==> src/rtl/pipeline_hazard_ctrl.sv <==
// Hazard control for a 5-stage pipeline: load-use stall, branch flush and a
// fixed-latency multiply/divide wait, plus a running count of stalled cycles.
module pipeline_hazard_ctrl #(
  parameter int MDU_LAT = 8,
  parameter int CNT_W   = 6
) (
  input  logic        clock,
  input  logic        reset,
  input  logic [4:0]  id_rs,
  input  logic [4:0]  id_rt,
  input  logic        id_uses_rs,
  input  logic        id_uses_rt,
  input  logic        ex_mem_read,
  input  logic [4:0]  ex_rd,
  input  logic        ex_mdu_start,
  input  logic        ex_branch_taken,
  output logic        stall,
  output logic        stall2,
  output logic        flush_if_id,
  output logic        bubble_id_ex,
  output logic        mdu_done,
  output logic [31:0] stall_cycles
);

  typedef enum logic {RUN = 1'b0, MDU_WAIT = 1'b1} state_e;

  state_e             state_q, state_d;
  logic [CNT_W-1:0]   cnt_q, cnt_d;
  logic [31:0]        stall_cycles_q;
  logic               hazard;
  logic               stall_c, stall2_c, flush_c, bubble_c, done_c;

  // Register $zero never carries a real dependency.
  assign hazard = ex_mem_read && (ex_rd != 5'd0) &&
                  ((id_uses_rs && (id_rs == ex_rd)) ||
                   (id_uses_rt && (id_rt == ex_rd)));

  always_comb begin
    state_d  = state_q;
    cnt_d    = cnt_q;
    stall_c  = 1'b0;
    stall2_c = 1'b0;
    flush_c  = 1'b0;
    bubble_c = 1'b0;
    done_c   = 1'b0;
    if (!reset) begin
      case (state_q)
        RUN: begin
          stall_c  = hazard && !ex_branch_taken;
          flush_c  = ex_branch_taken;
          bubble_c = stall_c || ex_branch_taken;
          // A taken branch squashes the mul/div, so it never starts.
          if (ex_mdu_start && !ex_branch_taken) begin
            state_d = MDU_WAIT;
            cnt_d   = CNT_W'(MDU_LAT - 1);
          end
        end
        MDU_WAIT: begin
          stall2_c = 1'b1;
          cnt_d    = cnt_q - CNT_W'(1);
          if (cnt_q <= CNT_W'(1)) begin
            done_c  = (cnt_q == CNT_W'(1));
            state_d = RUN;
          end
        end
        default: state_d = RUN;
      endcase
    end
  end

  always_ff @(posedge clock) begin
    if (reset) begin
      state_q        <= RUN;
      cnt_q          <= '0;
      stall_cycles_q <= '0;
    end else begin
      state_q <= state_d;
      cnt_q   <= cnt_d;
      if (stall_c || stall2_c)
        stall_cycles_q <= stall_cycles_q + 32'd1;
    end
  end

  assign stall        = stall_c;
  assign stall2       = stall2_c;
  assign flush_if_id  = flush_c;
  assign bubble_id_ex = bubble_c;
  assign mdu_done     = done_c;
  assign stall_cycles = stall_cycles_q;

endmodule

==> config.mk <==
export PLATFORM = ihp-sg13g2
export DESIGN_NAME = pipeline_hazard_ctrl
export DESIGN_NICKNAME = d
export VERILOG_FILES = /design/src/rtl/pipeline_hazard_ctrl.sv
export SDC_FILE = /design/constraint.sdc
export NUM_CORES = 1
export LEC_CHECK = 0
export ABC_AREA = 0
export BUFFER_PORTS_ARGS = -buffer_cell sg13g2_buf_2
export CAP_MARGIN = 20
export CORE_UTILIZATION = 31
export DETAILED_ROUTE_END_ITERATION = 10
export GPL_ROUTABILITY_DRIVEN = 0
export GPL_TIMING_DRIVEN = 0
export PLACE_DENSITY = 0.6
export SYNTH_ARGS = -nofsm -noshare
export SYNTH_HDL_FRONTEND = slang
export SYNTH_SLANG_ARGS = --single-unit
==> constraint.sdc <==
create_clock -name clock -period 2.41 [get_ports clock]
set_clock_uncertainty 0.1 [all_clocks]
set_input_delay 0.482 -clock clock [delete_from_list [all_inputs] [get_ports clock]]
set_output_delay 0.482 -clock clock [all_outputs]
set_load 0.05 [all_outputs]
==> impl_metrics.py, run 1 <==
metrics = {
    "final_layout": {
        "n_antenna_cell": 0,
        "final_util_pct": 39.9,
        "nFillCells": 845,
        "layout_commonest_cell": "buf_2",
        "most-common-layout-cells": "buf_2 (59), dfrbpq_1 (39), tiehi (39)",
        "drive_gt1_share_pct": 17.6,
        "nets": 416,
        "design_area_mm2": 0.00526,
        "area_delta_synth_final_pct": 24.2,
    },
    "sta": {
        "finalHoldViolCount": 0,
        "relSlewSlack_pct": 84.8,
        "min_period_ns": 2.19,
        "slew_violations": 0,
        "final.setup.tns_ns": 0,
        "drv_fanout": 0,
        "timing.fmax_ghz": 0.457,
        "post-route-period-util_pct": 90.7,
        "setup_ws_ns": 0.224,
        "setup_violations": 0,
        "tightest_slew_ns": 0.380,
        "rsz0062_at_grt": "no",
    },
    "setup_path": {
        "crit_type": "reg -> reg",
        "cp.arrival_ns": 2.19,
        "worst-path-max-fanout": 8,
        "cp-end-kind": "flip-flop",
        "required_ns": 2.41,
        "cp-start-kind": "flip-flop",
    },
    "yosys": {
        "ys_ff_latch": 39,
        "netlist_area_mm2": 0.00423,
        "post_synth_num_cell_types": 27,
        "synthCells": 275,
        "ys.flop_type": "dfrbpq_1",
        "synth_seq_area_share_pct": 45.1,
        "syn_area_per_cell_um2": 15.4,
        "synth_warnings": 1,
    },
    "detailed_routing": {
        "metal3_length_um": 4230,
        "wl_metal4_um": 140,
        "ant_nets": 0,
        "wl_um": 9100,
        "vias": 2156,
        "drt-pass1-iter-count": 4,
        "drt-metal2-wl_um": 4730,
        "viasPerCell": 5.49,
        "drcViolationCount": 0,
        "wl_per_cell_um": 23.2,
        "drt_iter0_drc": 87,
    },
    "clock_tree": {
        "cts_sinks": 39,
        "clk_latency_ns": 0.23,
        "path_clk_slew_ns": 0.04,
        "clockBufferDepth": 2,
        "cts_repair_resize_count": 0,
        "h-tree-depth": 3,
        "cts_made_buffers": 9,
        "post-cts-setup-buffers": 0,
        "cts_tree": "built",
        "clockRootBuffer": "buf_4",
        "hold_buffers": 0,
    },
    "pwr": {
        "irDropWorstVdd_v": 0.00311,
        "p_total_w": 0.00127,
        "power.switching_w": 0.000211,
        "swShare_pct": 16.6,
        "p_leak_nw": 513,
        "p_clk_share_pct": 22.6,
        "p_int_w": 0.00106,
        "power_density_mw_per_mm2": 242,
        "combPwrFrac_pct": 7.1,
        "p_seq_share_pct": 70.3,
    },
    "floorplanning": {
        "die_h_um": 152,
        "nWellTaps": 0,
        "fp.coreArea_mm2": 0.0132,
        "start_util_pct": 32.1,
        "die_w_um": 152,
        "die_area_mm2": 0.0231,
        "fp-row-count": 30,
        "io_pins": 59,
    },
    "placement": {
        "io_buffer_count": 58,
        "dp_hpwl_um": 7330,
        "place_ws_ns": 0.137,
        "dpl-instance-area_mm2": 0.00512,
    },
    "global_route": {
        "grt-ovfl-total": 0,
        "grt_max_degree": 9,
        "antenna_found_initial": 0,
        "track_usage_pct": 5.57,
        "grt_pass1_vias": 2269,
        "grt_pass1_wl_um": 14500,
    },
    "run": {
        "cap_violations": 0,
    },
    "outcome": {
        "outcome": "finished, final reports clean",
    },
    "min_path": {
        "hp-class": "reg -> reg",
    },
}
## logic make-up after synthesis
logic type,count (synthesis),share of synthesized area (%)
and+or+nand+nor,122,26.6
DFF,39,45.1
AOI/OAI and AO/OA,56,13.9
buffers and inverters,34,5.36
muxes,11,4.72
other,1,0.171
xor gates and xnor gates,12,4.11
## critical path, stage by stage (launching register included)
cell and delay [ns]:
dfrbpq_1 0.24, and4_1 0.21, and4_1 0.20, buf_8 0.09, buf_1 0.17, nand4_1 0.15
o21ai_1 0.34, buf_2 0.19, buf_1 0.17, nand3_1 0.12, a21oi_1 0.08
## Yosys cell counts (10+ instances only)
cell	number	share of area [%]
dfrbpq_1	39	45
nor2_1	30	5.1
nand3_1	22	4.7
a21o_1	21	6.3
inv_1	21	2.7
a21oi_1	20	4.3
o21ai_1	13	2.8
nand2_1	12	2.1
and2_1	11	2.4
buf_1	11	1.9
mux2_1	11	4.7
nor2b_1	10	2.1
## cell type report
cell class | instances | area, um2 | area share, %
clock buffers | 9 | 131 | 2.48
tie cells | 39 | 283 | 5.38
repair buffers | 70 | 613 | 11.7
inverters | 21 | 114 | 2.17
plain buffers | 13 | 112 | 2.14
flip-flops and latches | 39 | 1910 | 36.3
multi-input cells | 201 | 2090 | 39.7
clock inverters | 1 | 5.44 | 0.104
## state kept, by name, indices dropped and copies added (netlist names)
| signal | flops |
|---|---|
| state_q | 1 |
| cnt_q | 6 |
| stall_cycles | 32 |
## layer usage
metal / part of all wire (%) / GRT usage, %
Metal2: 52 / 13.6
Metal3: 46 / 9.16
Metal4: 1.5 / 0
Metal5: 0 / 0
## path summary, 6_finish.rpt
kind,start,endpoint,slack [ns],cells past startpoint
hold / removal,stall_cycles[5]$_SDFFE_PP0P_,stall_cycles[5]$_SDFFE_PP0P_,0.22,1
setup / recovery,stall_cycles[0]$_SDFFE_PP0P_,stall_cycles[11]$_SDFFE_PP0P_,0.22,10
hold reg to reg,stall_cycles[5]$_SDFFE_PP0P_,stall_cycles[5]$_SDFFE_PP0P_,0.22,1
setup reg to reg,stall_cycles[0]$_SDFFE_PP0P_,stall_cycles[11]$_SDFFE_PP0P_,0.22,10
## power by group through the flow
| stage | registers, W | clock network, W | logic [W] |
|---|---|---|---|
| final | 0.000894 | 0.000287 | 0.0000902 |
| after global routing | 0.000893 | 0.000335 | 0.000102 |
| after CTS | 0.000893 | 0.000300 | 0.0000904 |
| after detailed placement | 0.000905 | 0 | 0.0000901 |
| after global placement | 0.000905 | 0 | 0.0000852 |
| after floorplan | 0.000905 | 0 | 0.0000545 |
## metrics by stage
step | cells | hold slack [ns]
after floorplan | 313 | 0.193
after global placement | 371 | 0.203
after detailed placement | 383 | 0.214
after CTS | 393 | 0.225
after global routing | 393 | 0.249
final | 393 | 0.223
Power figures use the tool's default switching activity.
==> inputs of run 2 (changes only) <==
--- a/config.mk
+++ b/config.mk
@@ -8,6 +8,7 @@
 export ABC_AREA = 0
 export BUFFER_PORTS_ARGS = -buffer_cell sg13g2_buf_2
 export CAP_MARGIN = 20
+export CORE_ASPECT_RATIO = 2
 export CORE_UTILIZATION = 31
 export DETAILED_ROUTE_END_ITERATION = 10
 export GPL_ROUTABILITY_DRIVEN = 0
==> run 2 against run 1 <==
Total power grew 13%. Die area grew 2.2%. Sequential share of layout area shrank 0.56 points. Sequential power is essentially flat. Setup slack lost 0.0013 ns. Via count grew 1.5%. Count of clock-buffer cells in the layout is the same. Core utilization grew 0.11 points. Sequential cell count is the same. Register-to-register slack is essentially flat. Worst hold slack lost 0.0019 ns. Fmax is essentially flat.
==> impl_metrics.py, run 2 (same netlist as run 1, synthesis figures left out) <==
metrics = {
    "clock_tree": {
        "cts_sinks": 39,
        "hold_buffers": 0,
        "cts_repair_resize_count": 0,
        "cts_made_buffers": 9,
        "h-tree-depth": 3,
        "path_clk_slew_ns": 0.03,
        "cts_tree": "built",
        "clockBufferDepth": 2,
        "clockRootBuffer": "buf_8",
        "clk_latency_ns": 0.18,
        "post-cts-setup-buffers": 0,
    },
    "setup_path": {
        "worst-path-max-fanout": 8,
        "cp-start-kind": "flip-flop",
        "cp-end-kind": "flip-flop",
        "worst_r2r_path_depth": 10,
        "crit_type": "reg -> reg",
        "required_ns": 2.36,
        "cp.arrival_ns": 2.14,
    },
    "pwr": {
        "power.switching_w": 0.000240,
        "irDropWorstVdd_v": 0.00150,
        "p_leak_nw": 511,
        "power_density_mw_per_mm2": 270,
        "p_clk_share_pct": 31.3,
        "combPwrFrac_pct": 6.4,
        "p_seq_share_pct": 62.3,
        "p_int_w": 0.00120,
        "swShare_pct": 16.7,
    },
    "final_layout": {
        "most-common-layout-cells": "buf_2 (59), dfrbpq_1 (39), tiehi (39)",
        "nets": 416,
        "layout_commonest_cell": "buf_2",
        "n_antenna_cell": 0,
        "drive_gt1_share_pct": 17.6,
        "largest_register_ffs": 32,
        "area_delta_synth_final_pct": 26.1,
        "design_area_mm2": 0.00534,
    },
    "sta": {
        "tightest_slew_ns": 0.375,
        "slew_violations": 0,
        "setup_violations": 0,
        "hold_slack_ns": 0.221,
        "rsz0062_at_grt": "no",
        "post-route-period-util_pct": 90.8,
        "min_period_ns": 2.19,
        "relSlewSlack_pct": 85.0,
        "timing.fmax_ghz": 0.457,
        "setup_ws_ns": 0.222,
        "finalHoldViolCount": 0,
        "drv_fanout": 0,
        "final.setup.tns_ns": 0,
    },
    "global_route": {
        "track_usage_pct": 5.79,
        "grt-ovfl-total": 0,
        "antenna_found_initial": 0,
        "grt_pass1_wl_um": 14300,
        "grt_max_degree": 9,
        "grt_pass1_vias": 2056,
    },
    "placement": {
        "place_ws_ns": 0.127,
        "io_buffer_count": 58,
        "dpl-instance-area_mm2": 0.00512,
        "dp_hpwl_um": 7740,
    },
    "detailed_routing": {
        "drt_iter0_drc": 110,
        "wl_per_cell_um": 24.3,
        "ant_nets": 0,
        "drt-pass1-iter-count": 4,
        "wl_um": 9530,
        "viasPerCell": 5.57,
        "vias": 2189,
        "drcViolationCount": 0,
    },
    "floorplanning": {
        "fp-row-count": 43,
        "die_area_mm2": 0.0236,
        "io_pins": 59,
        "start_util_pct": 31.7,
        "die_w_um": 118,
        "die_h_um": 200,
        "nWellTaps": 0,
        "fp.coreArea_mm2": 0.0133,
    },
    "run": {
        "cap_violations": 0,
    },
    "min_path": {
        "hp-class": "reg -> reg",
        "min_delay_path_depth": 1,
    },
    "outcome": {
        "outcome": "finished, final reports clean",
    },
}
[run 2: cell types whose count changed in the layout (fill, tap and decap cells not counted)]
cell	before	now
buf_4	9	0
buf_8	1	10
[run 2: worst paths after layout]
check | startpoint | end | slack (ns)
max | stall_cycles[0]$_SDFFE_PP0P_ | stall_cycles[11]$_SDFFE_PP0P_ | 0.22
min | stall_cycles[5]$_SDFFE_PP0P_ | stall_cycles[5]$_SDFFE_PP0P_ | 0.22
max reg2reg | stall_cycles[0]$_SDFFE_PP0P_ | stall_cycles[11]$_SDFFE_PP0P_ | 0.22
min reg2reg | stall_cycles[5]$_SDFFE_PP0P_ | stall_cycles[5]$_SDFFE_PP0P_ | 0.22
[run 2: final cells by class]
type,instances,area (um2)
Fill cell,896,8000
Inverter,21,114
Buffer,13,112
Multi-Input combinational cell,201,2090
Timing Repair Buffer,70,613
Tie cell,39,283
Clock buffer,9,212
Sequential cell,39,1910
Clock inverter,1,5.44
[run 2: worst max-delay path: stages, from the launching register on]
cell and delay, ns:
dfrbpq_1 0.23, and4_1 0.21, and4_1 0.20, buf_8 0.08, buf_1 0.19, nand4_1 0.16
o21ai_1 0.34, buf_2 0.18, buf_1 0.17, a21o_1 0.15, a21oi_1 0.05
[run 2: routing by layer]
metal | global-route usage [%] | routed length [um]
Metal2 | 18.4 | 6210
Metal3 | 6.42 | 3120
Metal4 | 0 | 199
Metal5 | 0 | 0
[run 2: metrics by stage]
step | instances | util, % | power (W)
after detailed placement | 383 | 38.4 | 0.000995
after global routing | 393 | 40.0 | 0.00149
final | 393 | 40.0 | 0.00144
after global placement | 371 | 37.7 | 0.000990
after floorplan | 313 | - | 0.000959
after CTS | 393 | 40.0 | 0.00145
[run 2: power by group through the flow]
stage          combinational, W  sequential [W]  clock, W
6_report              0.0000917        0.000897  0.000451
4_1_cts               0.0000915        0.000897  0.000465
2_1_floorplan         0.0000545        0.000905         0
3_3_place_gp          0.0000860        0.000904         0
3_5_place_dp          0.0000911        0.000904         0
5_1_grt                0.000102        0.000897  0.000489
